<file path="src/rtl/instr_fetch.sv">
// Fetch stage: issues in-order word requests, tags them with their PC and
// buffers returned instructions for decode. Redirects flush wrong-path work.
module instr_fetch #(
  parameter int unsigned            DATA_WIDTH = 32,
  parameter int unsigned            DEPTH      = 2,
  parameter logic [DATA_WIDTH-1:0]  RESET_PC   = '0
) (
  input  logic                  clk,
  input  logic                  rst,
  output logic                  imem_req_valid,
  output logic [DATA_WIDTH-1:0] imem_req_addr,
  input  logic                  imem_req_ready,
  input  logic                  imem_rsp_valid,
  input  logic [DATA_WIDTH-1:0] imem_rsp_data,
  input  logic                  redirect_valid,
  input  logic [DATA_WIDTH-1:0] redirect_pc,
  input  logic                  stall,
  output logic                  instr_valid,
  output logic [DATA_WIDTH-1:0] instr,
  output logic [DATA_WIDTH-1:0] instr_pc,
  output logic [31:20]          Imm_up,
  output logic [11:7]           Imm_down
);

  localparam int PW = (DEPTH > 1) ? $clog2(DEPTH) : 1;
  localparam int CW = $clog2(DEPTH + 1);
  localparam logic [CW:0] DEPTH_C = (CW+1)'(DEPTH);

  logic [DATA_WIDTH-1:0] fetch_pc_q, fetch_pc_d;
  logic [CW-1:0]         inflight_q, inflight_d;
  logic [CW-1:0]         drop_q, drop_d;
  logic [CW-1:0]         count_q, count_d;
  logic [PW-1:0]         rd_ptr_q, rd_ptr_d;
  logic [PW-1:0]         wr_ptr_q, wr_ptr_d;
  logic [PW-1:0]         tag_rd_q, tag_rd_d;
  logic [PW-1:0]         tag_wr_q, tag_wr_d;

  logic [DATA_WIDTH-1:0] buf_instr_q [DEPTH];
  logic [DATA_WIDTH-1:0] buf_pc_q    [DEPTH];
  logic [DATA_WIDTH-1:0] tag_pc_q    [DEPTH];

  logic          rsp_ok, rsp_keep, req_fire, consume;
  logic [CW:0]   occ;
  logic          unused_rpc;

  assign unused_rpc = ^redirect_pc[1:0];

  assign instr_valid = (count_q != '0) && !redirect_valid;
  assign consume     = instr_valid && !stall;
  assign rsp_ok      = imem_rsp_valid && (inflight_q != '0);
  assign rsp_keep    = rsp_ok && (drop_q == '0) && !redirect_valid;

  // A head leaving this cycle frees its slot, which keeps a 1-cycle
  // memory streaming at one word per cycle.
  assign occ = {1'b0, inflight_q} + {1'b0, count_q}
             - {{CW{1'b0}}, consume};

  assign imem_req_valid = !rst && !redirect_valid && (occ < DEPTH_C);
  assign imem_req_addr  = fetch_pc_q;
  assign req_fire       = imem_req_valid && imem_req_ready;

  assign instr    = buf_instr_q[rd_ptr_q];
  assign instr_pc = buf_pc_q[rd_ptr_q];
  assign Imm_up   = instr[31:20];
  assign Imm_down = instr[11:7];

  always_comb begin
    fetch_pc_d = fetch_pc_q;
    inflight_d = inflight_q + CW'(req_fire) - CW'(rsp_ok);
    drop_d     = drop_q;
    count_d    = count_q;
    rd_ptr_d   = rd_ptr_q;
    wr_ptr_d   = wr_ptr_q;
    tag_wr_d   = tag_wr_q + PW'(req_fire);
    tag_rd_d   = tag_rd_q + PW'(rsp_ok);
    if (redirect_valid) begin
      fetch_pc_d = {redirect_pc[DATA_WIDTH-1:2], 2'b00};
      drop_d     = inflight_q - CW'(rsp_ok);
      count_d    = '0;
      rd_ptr_d   = '0;
      wr_ptr_d   = '0;
    end else begin
      if (req_fire) fetch_pc_d = fetch_pc_q + DATA_WIDTH'(4);
      if (rsp_ok && (drop_q != '0)) drop_d = drop_q - CW'(1);
      count_d  = count_q + CW'(rsp_keep) - CW'(consume);
      wr_ptr_d = wr_ptr_q + PW'(rsp_keep);
      rd_ptr_d = rd_ptr_q + PW'(consume);
    end
  end

  always_ff @(posedge clk or posedge rst) begin
    if (rst) begin
      fetch_pc_q <= RESET_PC;
      inflight_q <= '0;
      drop_q     <= '0;
      count_q    <= '0;
      rd_ptr_q   <= '0;
      wr_ptr_q   <= '0;
      tag_rd_q   <= '0;
      tag_wr_q   <= '0;
      for (int i = 0; i < DEPTH; i++) begin
        buf_instr_q[i] <= '0;
        buf_pc_q[i]    <= '0;
        tag_pc_q[i]    <= '0;
      end
    end else begin
      fetch_pc_q <= fetch_pc_d;
      inflight_q <= inflight_d;
      drop_q     <= drop_d;
      count_q    <= count_d;
      rd_ptr_q   <= rd_ptr_d;
      wr_ptr_q   <= wr_ptr_d;
      tag_rd_q   <= tag_rd_d;
      tag_wr_q   <= tag_wr_d;
      if (req_fire) tag_pc_q[tag_wr_q] <= fetch_pc_q;
      if (rsp_keep) begin
        buf_instr_q[wr_ptr_q] <= imem_rsp_data;
        buf_pc_q[wr_ptr_q]    <= tag_pc_q[tag_rd_q];
      end
    end
  end

endmodule
</file>
<file path="config.mk">
export PLATFORM = asap7
export DESIGN_NAME = instr_fetch
export DESIGN_NICKNAME = d
export VERILOG_FILES = /design/src/rtl/instr_fetch.sv
export SDC_FILE = /design/constraint.sdc
export NUM_CORES = 1
export LEC_CHECK = 0
export BUFFER_PORTS_ARGS = -buffer_cell BUFx2_ASAP7_75t_R
export CORE_MARGIN = 2.5
export CORE_UTILIZATION = 60
export CORNER = BC
export CTS_BUF_LIST = BUFx8_ASAP7_75t_R
export CTS_CLUSTER_SIZE = 10
export DETAILED_ROUTE_END_ITERATION = 10
export GPL_ROUTABILITY_DRIVEN = 0
export PLACE_DENSITY = 0.89
export REMOVE_ABC_BUFFERS = 1
export SLEW_MARGIN = 20
export SYNTH_ARGS = -nofsm -noshare
export SYNTH_HDL_FRONTEND = slang
export SYNTH_SLANG_ARGS = --single-unit
</file>
<file path="constraint.sdc">
# times in ps, capacitances in fF
create_clock -name clk -period 500 [get_ports clk]
set_clock_uncertainty 15 [all_clocks]
set_input_delay 25 -clock clk [delete_from_list [all_inputs] [get_ports clk]]
set_output_delay 25 -clock clk [all_outputs]
set_load 1 [all_outputs]
</file>
Word level (Yosys, flattened, before mapping)
Cells that the tools add are included.
- logic and storage cells: 81
- bits in latches: 0
- memories kept: 0
- bits in registers: 234
- memory bits (writable): 0
- bits in read-only memories: 0
- output and inout bits: 115
- bits of input ports: 70
- magnitude comparators: 7
- reduce and logical (&&, ||, !) cells: 20
- bitwise gates (word level): 4
- add/sub/neg operators: 13
- muxes and demuxes: 23
- multiply operators: 0
- equality and inequality tests: 0
- divide/modulo/power cells: 0
- shift operators: 0
- operator list (cell ; number):
    2-to-1 mux 32 bit ; 13
    bitwise mux 64 bit ; 3
    demux 32 bit (select 1 bit) ; 2
    adder 32 x 3 -> 32 bit, second input constant ; 1
    logical AND 1 bit ; 11
    nonzero test 2 bit ; 5
    greater-or-equal comparator 2 bit, second input constant ; 4
    inverter 1 -> 2 bit ; 4
    2-to-1 mux 2 bit ; 3
    subtractor 2 x 1 -> 2 bit ; 3
    adder 1 bit ; 4
    adder 2 x 1 -> 2 bit ; 2
    < comparator 2 x 1 -> 1 bit, second input constant ; 2
    adder 2 x 2 -> 3 bit ; 1
    logical NOT 1 bit ; 3
    < comparator 3 x 2 -> 1 bit, second input constant ; 1
    subtractor 3 x 1 -> 3 bit ; 1
    logical NOT 2 bit ; 1
    2-to-1 mux 1 bit ; 2
    subtractor 2 x 1 -> 2 bit, second input constant ; 1

Logic depth before layout (Yosys ltp)
Gate-level depths: netlist of the first run.
- depth in word-level cells: 9
- depth in mapped cells: 10
- mapped depth without buffers: 7

Worst setup path after synthesis of the first run
OpenSTA, ideal clock, no wires.
- path type: flip-flop to flip-flop
- from: register fetch_pc_q[18], in the netlist imem_req_addr[18]
- to: register fetch_pc_q[31], in the netlist imem_req_addr[31]
- library setup time: 14.5 ps
- setup slack: 243.2 ps
- cell stages (with the launch flop): 8
- arrival: 227.2 ps
- path buffers: 1
- cell sequence: DFFASRHQNx1 -> OR4x1 -> OR5x1 -> OR5x1 -> BUFx6f -> NOR2x2 -> AND4x1 -> OR3x2
- longest elaborated chain between the ends: 3
- RTL lines (what ; RTL line ; source):
    start, declared ; 29 ; logic [DATA_WIDTH-1:0] fetch_pc_q, fetch_pc_d;
    start signal, assigned ; 107 ; fetch_pc_q <= fetch_pc_d;
    adder 32 x 3 -> 32 bit ; 83 ; if (req_fire) fetch_pc_d = fetch_pc_q + DATA_WIDTH'(4);
    2-to-1 mux 32 bit ; 83 ;
    2-to-1 mux 32 bit ; 76 ; if (redirect_valid) begin
No other way between the ends. The select of a mux whose other input is x is not followed.
A chain may end at the register's enable or synchronous reset.

Final worst setup path of the first run
- from: register inflight_q[0]
- to: register buf_instr_q[36] (netlist bit)
- longest elaborated chain between the ends: 4
- RTL lines (what ; RTL line ; source):
    start, declared ; 30 ; logic [CW-1:0] inflight_q, inflight_d;
    start signal, assigned ; 108 ; inflight_q <= inflight_d;
    nonzero test 2 bit ; 50 ; assign rsp_ok = imem_rsp_valid && (inflight_q != '0);
    logical AND 1 bit ; 50 ;
    logical AND 1 bit (2 in series) ; 51 ; assign rsp_keep = rsp_ok && (drop_q == '0) && !redirect_valid;
    end signal, assigned by index ; 117 ; buf_instr_q[wr_ptr_q] <= imem_rsp_data;
    end, declared ; 38 ; logic [DATA_WIDTH-1:0] buf_instr_q [DEPTH];
No other way between the ends.

==> results of run 1 <==
-- power groups by stage --
| stage | logic, W | registers [W] | clock network, W |
|---|---|---|---|
| 6_report | 0.00140 | 0.00124 | 0.000468 |
| 5_1_grt | 0.00146 | 0.00126 | 0.000488 |
| 4_1_cts | 0.00138 | 0.00124 | 0.000467 |
| 3_5_place_dp | 0.00128 | 0.00125 | 0 |
| 3_3_place_gp | 0.00126 | 0.00125 | 0 |
| 2_1_floorplan | 0.00101 | 0.00126 | 0 |
-- critical path: stages (launching register included) --
cell,delay (ps)
DFFASRHQNx1,66
INVx2,16
OA21x2,27
AND4x2,64
NAND2x2,47
BUFx6f,41
NAND2x1,17
OA21x2,17
BUFx2,13
-- per-layer routing --
| metal | vias to the layer above | routed length (microns) | global-route usage |
|---|---|---|---|
| M4 | 129 | 615 | 0.03052 |
| M5 | 4 | 134 | 0.02212 |
| M3 | 1246 | 2176 | 0.2261 |
| M2 | 7235 | 1295 | 0.2236 |
| M6 | 0 | 2 | 0 |
| M1 | 4903 | - | - |
| M7 | - | 0 | 0 |
-- how the worst max path moves through the flow --
stage | end | slack, ps | cells past startpoint
5_1_grt | buf_instr_q[36] | 128 | 8
4_1_cts | buf_instr_q[36] | 145 | 8
3_3_place_gp | buf_instr_q[46] | 166 | 7
2_1_floorplan | buf_instr_q[32] | -19 | 6
3_5_place_dp | buf_instr_q[36] | 162 | 7
6_report | buf_instr_q[36] | 138 | 8
-- stage by stage --
stage | worst slack (ps) | util | cells
after CTS | 145.2 | 0.7742 | 1930
after floorplan | -19.45 | - | 1319
after global placement | 166.4 | 0.6861 | 1633
after detailed placement | 162.1 | 0.6861 | 1633
after global routing | 127.7 | 0.7776 | 1936
final | 138.1 | 0.7776 | 1936
-- cells by family (layout without fill, tap and decap cells) --
kind of cell,count (synthesis),in the layout,share of synthesized area
AOI/OAI and AO/OA,411,411,0.2428
buffers and inverters,248,634,0.08445
and+or+nand+nor,311,311,0.1647
DFF,224,224,0.5019
other,2,228,0.0005171
xor gates and xnor gates,6,6,0.005688
-- registers in the layout, summed over array words and instances (netlist names) --
signal	cells
buf_instr_q	64
buf_pc_q	60
tag_pc_q	60
imem_req_addr	30
count_q	2
drop_q	2
inflight_q	2
rd_ptr_q	1
tag_rd_q	1
tag_wr_q	1
wr_ptr_q	1
-- placed cells by master (no fill, tap or decap), drive strengths merged --
cell,n
BUF,491
AND5,2
AOI211,1
OR3,14
XNOR2,5
TIEHI,224
AO211,1
AND3,36
INV,143
NOR3,4
AOI21,4
AO21,133
TIELO,4
NAND2,190
OR2,2
OR5,2
DFFASRHQN,224
AO221,3
OR4,5
AO22,1
AND2,7
AO32,25
NOR2,44
OAI21,19
OA21,224
AND4,5
XOR2,1
-- what timing repair did --
| item | CTS | global route |
|---|---|---|
| hold buffers | 266 | 4 |
| resized for setup | 0 | 0 |
| endpoints found under the hold margin | 112 | 75 |
-- final cells by class --
type	count	area, sq um
Tie cell	228	9.973
Multi-Input combinational cell	728	70.06
Timing Repair Buffer	464	34.82
Fill cell	1167	61.31
Sequential cell	224	84.91
Tap cell	122	3.558
Inverter	139	6.167
Clock inverter	4	0.1895
Clock buffer	27	4.724
==> out/results.ini, run 1 <==
[flow_run]
drv_cap=0

[yosys]
synth_top_area_share=0.5019
synth_cells=1202
synth_top_cell_by_area=DFFASRHQNx1
synth_common_cells=224 x DFFASRHQNx1, 224 x OA21x2, 190 x NAND2x1
yosysWarnings=1
syn_avg_cell_area_sq_um=0.1408
synth-async-reset-ratio=1.000
ys_top_cells_by_area=DFFASRHQNx1 50%, OA21x2 14%, NAND2x1 9.8%, AO21x1 6.9%, BUFx2 4.2%
yosysUniqueCellTypes=32
ys_ff_latch=224
seq_area_frac_synth=0.5019
ys.flop_type=DFFASRHQNx1
syn_area_sq_um=169.2

[grt]
grt_pass1_vias=12450
grt_overflow_total=0
grt_max_degree=95
grt_pass1_wl_microns=6559
gr-usage-all-layers=0.1035

[pwr]
p_int_w=0.002086
max-vdd-ir-drop_mv=5.001
sequentialPowerShare=0.400
p_sw_frac=0.3282
p_per_area_nw_per_um2=14480
leakagePower_nw=105.0
comb_power_share=0.450
power_w=0.003105
switchingPower_w=0.001019
p_clk_frac=0.151

[setup_path]
worstSetupStartpointType=flip-flop
regToRegSetupSlack_ps=138
crit_required_ps=532
r2r-start=inflight_q[0]
end_kind=flip-flop
timing.rr.end=buf_instr_q[36]
ff2ff_path_depth=8
startpoint=inflight_q[0]
crit_type=reg -> reg
worstPathArrival_ps=394
crit_fanout=39

[timing]
clock.fmax_ghz=2.763
rsz0062_at_grt=no
max_slew_margin=0.2735
fin_hold_ws_ps=5.394
tightest_slew_ps=232.5
final.min_clock_period_ps=361.9
finalCritPeriodShare=0.7239
maxSlewViolCount=0
final-setup-viol-count=0
hold_viol=0
setup_tns_ps=0

[cts]
h-tree-depth=1
numCtsBuffers=26
postCtsSetupBuffers=0
clockBufferDepth=3
clk_latency_ps=62
cts_sinks=224
clk_pin_slew_ps=11
cts_tree=built
root_buffer=BUFx8

[route]
wirelength_microns=4225
vias=13520
ant_nets=0
vias_per_cell=6.982
drc=0
drt-pass1-iter-count=4
post_drt_wl_per_cell_microns=2.182
drt_iter0_drc=310

[placed_design]
dp_hpwl_microns=2596
placed_area_sq_um=189.2
numPortBuffers=178

[finish]
diodes=0
nets=1881
final_area_sq_um=214.4
layout-drive-gt1-share=0.4112
area_growth_pct=26.72

[hold_path]
hold_depth=5
hp-class=in -> reg
min_to=imem_req_addr[31]
min_from=redirect_pc[31]

[die]
core_area_sq_um=275.7
row_count=61
dieWidth_microns=21.79
dieArea_sq_um=474.9
die_h_microns=21.79
start_util=0.6136
io_pins=185

[status]
outcome=complete, no violations

Power figures use the tool's default switching activity.
==> run 2: changes to the inputs <==
Settings changed: ABC_AREA from default to 1.
Clock period 500 ps to 360 ps, I/O delays scaled along.
==> out/results.ini, run 2 <==
[setup_path]
crit_top_cell=NAND2x1
regToRegSetupSlack_ps=25  ; -113 ps
r2r-start=imem_req_addr[2]
critPathCapture=imem_req_addr[27]
end_kind=flip-flop
ff2ff_path_depth=11  ; +3
crit_fanout=11  ; -72%
cp_cell_sequence=NOR2x1 > NAND2x1 > NOR3x1 > NAND2x1 > NOR2x1 > NAND2x1 > NAND2x1 > OAI21x1 > BUFx2 > NAND2x1 > NAND2x1
timing.rr.end=imem_req_addr[27]
cp.depth=11  ; +3
crit_type=reg -> reg
cp_slowest_cell=DFFASRHQNx1
worstSetupStartpointType=flip-flop
cp_num_buf_inv=1  ; -2
crit_required_ps=390  ; -142 ps
worstPathArrival_ps=365  ; -29 ps
crit_family=simple AND/OR/NAND/NOR gates
cp_slowest_stage_delay_ps=51  ; -15 ps
startpoint=imem_req_addr[2]

[yosys]
yosysMostFrequentCell=DFFASRHQNx1
synth_compound_area_frac=0.1821  ; -0.06069
seq_area_frac_synth=0.4508  ; -0.05105
synth_top_area_share=0.4508  ; -0.05105
synthSimpleGateAreaFrac=0.2746  ; +0.1099
syn_area_sq_um=188.3  ; +11%
synth_cells=1346  ; +12%
synth-async-reset-ratio=1.000  ; unchanged
synth_xor_area_frac=0.02044  ; +0.01475
synth_adder_area_share=0  ; unchanged
yosysUniqueCellTypes=23  ; -28%
ys_top_cells_by_area=DFFASRHQNx1 45%, NAND2x1 8.3%, NOR2x1 8.2%, AO21x1 8.0%, NAND3x1 5.5%
yosysWarnings=1  ; unchanged
synth_common_cells=224 x DFFASRHQNx1, 179 x NAND2x1, 176 x NOR2x1
synth_top_cell_by_area=DFFASRHQNx1
synth_comb_area_leader=simple AND/OR/NAND/NOR gates
ys_ff_latch=224  ; unchanged
syn_avg_cell_area_sq_um=0.1399  ; -0.59%
ys.flop_type=DFFASRHQNx1

[timing]
fin_ws_ps=25.05  ; -113.0 ps
clock.fmax_ghz=2.986  ; +8.1%
setup_tns_ps=0  ; unchanged
hold_viol=0  ; unchanged
final-setup-viol-count=0  ; unchanged
maxSlewViolCount=0  ; unchanged
rsz0062_at_grt=no
final.min_clock_period_ps=334.9  ; -27.00 ps
tightest_slew_ps=178.9  ; -53.55 ps
max_slew_margin=0.4408  ; +0.1674
finalCritPeriodShare=0.9304  ; +0.2065

[die]
die_h_microns=22.72  ; +4.2%
row_count=64  ; +4.9%
dieWidth_microns=22.72  ; +4.2%
io_pins=185  ; unchanged
start_util=0.6173  ; +0.003616
core_area_sq_um=305.1  ; +11%
dieArea_sq_um=516.1  ; +8.7%

[flow_run]
drv_cap=0  ; unchanged

[pwr]
max-vdd-ir-drop_mv=6.545  ; +31%
leakagePower_nw=117.6  ; +12%
p_per_area_nw_per_um2=20370  ; +41%

[placed_design]
dp_hpwl_microns=2759  ; +6.3%
numPortBuffers=178  ; unchanged
place_ws_ps=51.85  ; -110.2 ps
dp.cells=1797  ; +10%

[route]
wl_m2_microns=1445  ; +12%
wl_m4_microns=588  ; -4.4%
vias_per_cell=6.805  ; -2.5%
ant_nets=0  ; unchanged
drc=0  ; unchanged
wirelength_microns=4395  ; +4.0%
drt-pass1-iter-count=4  ; unchanged
drt_iter0_drc=284  ; -8.4%
vias=14330  ; +6.0%
post_drt_wl_per_cell_microns=2.087  ; -4.4%
dr_wl_m3_microns=2231  ; +2.5%

[finish]
top_regs=buf_instr_q (64), buf_pc_q (60), tag_pc_q (60)
final_common_cell=BUFx2
nFillCells=1344  ; +15%
layout-drive-gt1-share=0.3210  ; -0.09021
final_cell_mix=451 x BUFx2, 224 x DFFASRHQNx1, 224 x TIEHIx1
nets=2041  ; +8.5%
diodes=0  ; unchanged
area_growth_pct=25.09
final-seq-area_sq_um=84.91  ; unchanged
multi_input_area_sq_um=90.22  ; +29%
stdcell_count=2106  ; +8.8%
largest_reg_flops=64  ; unchanged
top_register=buf_instr_q

[cts]
clk_latency_ps=63  ; about the same
clk_pin_slew_ps=12  ; about the same
cts_tree=built
clockBufferDepth=3  ; unchanged
ctsResizeCount=0  ; unchanged
cts_sinks=224  ; unchanged
h-tree-depth=1  ; unchanged
root_buffer=BUFx8
numCtsBuffers=27  ; +3.8%

[grt]
gr-usage-all-layers=0.1014  ; -0.002104
grt_pass1_wl_microns=6935  ; +5.7%
grt_max_degree=64  ; -33%
grt_pass1_vias=13260  ; +6.5%
grt_overflow_total=0  ; unchanged

[status]
outcome=complete, no violations

[hold_path]
hp-class=in -> reg

==> run 2: logic make-up after synthesis <==
group                  count (synthesis)
AND/OR/NAND/NOR                      533
AO/OA/AOI/OAI                        337
buffers and inverters                226
flip-flops                           224
XOR/XNOR                              24
other                                  2
==> run 2: worst register-to-register path: stages (launching register included) <==
cell         delay [ps]
DFFASRHQNx1          51
NOR2x1               24
NAND2x1              31
NOR3x1               49
NAND2x1              49
NOR2x1               30
NAND2x1              17
NAND2x1               9
OAI21x1               9
BUFx2                17
NAND2x1               7
NAND2x1              10
==> run 2: final cells by class <==
| cell class | count | share of cell area |
|---|---|---|
| multi-input combinational | 894 | 0.3829 |
| sequential | 224 | 0.3604 |
| timing repair buffer | 479 | 0.1539 |
| tie | 228 | 0.04233 |
| inverter | 117 | 0.02203 |
| clock buffer | 28 | 0.02079 |
| tap | 128 | 0.01584 |
| clock inverter | 8 | 0.001733 |
==> run 2: per-layer routing <==
metal,vias up,track usage,part of all wire
M1,5262,-,-
M2,7799,0.2268,0.33
M3,1121,0.2185,0.51
M4,147,0.02891,0.13
M5,2,0.01638,0.029
M6,0,0,0
M7,-,0,0
==> run 2: worst min-delay path by stage <==
stage,startpoint,endpoint,depth (start not counted)
5_1_grt,redirect_pc[10],imem_req_addr[10],7
4_1_cts,imem_rsp_data[24],buf_instr_q[56],6
2_1_floorplan,imem_rsp_data[20],buf_instr_q[52],1
3_5_place_dp,rst,count_q[1],2
3_3_place_gp,rst,count_q[1],2
6_report,redirect_pc[10],imem_req_addr[10],7
==> run 2: power by group <==
| group | internal, W | total [W] | switching, W |
|---|---|---|---|
| combinational | 0.00111 | 0.00232 | 0.00122 |
| clock | 0.000356 | 0.000674 | 0.000319 |
| sequential | 0.00148 | 0.00180 | 0.000328 |
==> run 2: what timing repair did <==
action | 4_1_cts | 5_1_grt
hold buffers | 273 | 0
setup buffers | 0 | 0
endpoints found under the hold margin | 172 | 0
setup endpoints to repair | 0 | 0
==> run 2: stage by stage <==
step / utilization / area, sq um / hold slack [ps] / power, W
final: 0.7721 / 235.6 / 2.249 / 0.004799
after floorplan: - / 189.9 / 5.922 / 0.003535
after detailed placement: 0.6895 / 210.4 / 16.06 / 0.003974
after CTS: 0.7721 / 235.6 / 0.03230 / 0.004783
after global placement: 0.6895 / 210.4 / 15.98 / 0.003934
after global routing: 0.7721 / 235.6 / 0.2440 / 0.004971
==> run 3: changes to the inputs <==
Settings changed: RECOVER_POWER from default to 50.
==> out/results.ini, run 3 (same netlist as run 2, synthesis figures left out) <==
[cts]
cts_tree=built
root_buffer=BUFx8
clk_pin_slew_ps=12  ; about the same
h-tree-depth=1  ; unchanged
clk_latency_ps=63  ; about the same
cts_sinks=224  ; unchanged
clockBufferDepth=3  ; unchanged
numCtsBuffers=27  ; unchanged
postCtsSetupBuffers=0  ; unchanged

[flow_run]
drv_cap=0  ; unchanged

[setup_path]
crit_required_ps=390  ; about the same
worstPathArrival_ps=365  ; about the same
crit_fanout=11  ; unchanged
timing.rr.end=imem_req_addr[27]
end_kind=flip-flop
ff2ff_path_depth=11  ; unchanged
crit_type=reg -> reg
worstSetupStartpointType=flip-flop
r2r-start=imem_req_addr[2]
regToRegSetupSlack_ps=25  ; about the same

[placed_design]
dp.cells=1797  ; unchanged
dp_hpwl_microns=2759  ; unchanged
placed_area_sq_um=210.4  ; unchanged
place_ws_ps=51.85  ; unchanged
numPortBuffers=178  ; unchanged

[finish]
stdcell_count=2106  ; unchanged
top_regs=buf_instr_q (64), buf_pc_q (60), tag_pc_q (60)
final_common_cell=BUFx2
area_growth_pct=24.92
final_area_sq_um=235.3  ; -0.14%
final_cell_mix=456 x BUFx2, 224 x DFFASRHQNx1, 224 x TIEHIx1
diodes=0  ; unchanged
nets=2041  ; unchanged
largest_reg_flops=64  ; unchanged
layout-drive-gt1-share=0.3205  ; -0.0005056
top_register=buf_instr_q

[route]
drc=0  ; unchanged
wirelength_microns=4391  ; about the same
drt_iter0_drc=301  ; +6.0%
drt-pass1-iter-count=4  ; unchanged
vias=14320  ; -0.098%
ant_nets=0  ; unchanged
vias_per_cell=6.798  ; about the same
post_drt_wl_per_cell_microns=2.085  ; about the same

[timing]
tightest_slew_ps=226.5  ; +47.53 ps
max_slew_margin=0.2923  ; -0.1485
fin_ws_ps=25.04  ; -0.01190 ps
fin_hold_ws_ps=2.128  ; -0.1207 ps
maxSlewViolCount=0  ; unchanged
clock.fmax_ghz=2.985  ; about the same
rsz0062_at_grt=no
final-setup-viol-count=0  ; unchanged
finalCritPeriodShare=0.9304  ; about the same
hold_viol=0  ; unchanged
final.min_clock_period_ps=335.0  ; +0.01190 ps

[grt]
grt_max_degree=64  ; unchanged
grt_overflow_total=0  ; unchanged
grt_pass1_vias=13260  ; unchanged
gr-usage-all-layers=0.1014  ; unchanged
grt_pass1_wl_microns=6935  ; unchanged

[die]
core_area_sq_um=305.1  ; unchanged
start_util=0.6173  ; unchanged
row_count=64  ; unchanged
dieWidth_microns=22.72  ; unchanged
dieArea_sq_um=516.1  ; unchanged
io_pins=185  ; unchanged
die_h_microns=22.72  ; unchanged

[pwr]
p_per_area_nw_per_um2=20380  ; about the same
leakagePower_nw=117.3  ; -0.30%
power_w=0.004795  ; about the same
max-vdd-ir-drop_mv=6.473  ; -1.1%

[status]
outcome=complete, no violations

[hold_path]
min_from=redirect_pc[10]
min_to=imem_req_addr[10]
hp-class=in -> reg
hold_depth=7  ; unchanged

-- run 3: area by class of cell --
class                      count  area, sq um
multi-input combinational    894        90.12
clock buffer                  28        4.899
tie                          228        9.973
clock inverter                 8       0.4082
timing repair buffer         479        36.07
inverter                     117        5.161
tap                          128        3.732
fill                        1351        69.85
sequential                   224        84.91
-- run 3: worst max-delay path by stage --
stage / cells after the start / endpoint / slack [ps] / start
after floorplan: 3 / tag_pc_q[31] / -371 / tag_wr_q
after global placement: 10 / imem_req_addr[27] / 54 / imem_req_addr[2]
after detailed placement: 10 / imem_req_addr[26] / 52 / imem_req_addr[2]
after CTS: 11 / imem_req_addr[27] / 33 / imem_req_addr[2]
after global routing: 11 / imem_req_addr[27] / 16 / imem_req_addr[2]
final: 11 / imem_req_addr[27] / 25 / imem_req_addr[2]
-- run 3: through the flow --
stage	TNS, ps	util
3_5_place_dp	0	0.6895
5_1_grt	0	0.7711
2_1_floorplan	-66203	-
3_3_place_gp	0	0.6895
6_report	0	0.7711
4_1_cts	0	0.7721
-- run 3: worst max-delay path, stage by stage (launching register included) --
cell and delay, ps:
DFFASRHQNx1 51, NOR2x1 23, NAND2x1 31, NOR3x1 49, NAND2x1 43, NOR2x1 29, NAND2x1 16, NAND2x1 9
OAI21x1 9, BUFx2 17, NAND2x1 7, NAND2x1 10
-- run 3: routing by layer --
layer,wire (microns),part of all wire,track usage,vias to the layer above
M7,0,0,0,-
M6,0,0,0,0
M5,127,0.029,0.01638,2
M4,587,0.13,0.02891,144
M3,2232,0.51,0.2185,1150
M2,1443,0.33,0.2268,7759
M1,-,-,-,5262
-- run 3: power breakdown --
part | total, W | switching (W) | leakage [nW] | internal, W
registers | 0.00180 | 0.000327 | 25.9 | 0.00148
clock network | 0.000674 | 0.000318 | 4.46 | 0.000356
logic | 0.00232 | 0.00121 | 86.9 | 0.00110
-- run 3: timing repair --
action	in CTS	in global routing
endpoints found under the hold margin	172	0
hold buffers	273	0
resized for setup	0	0
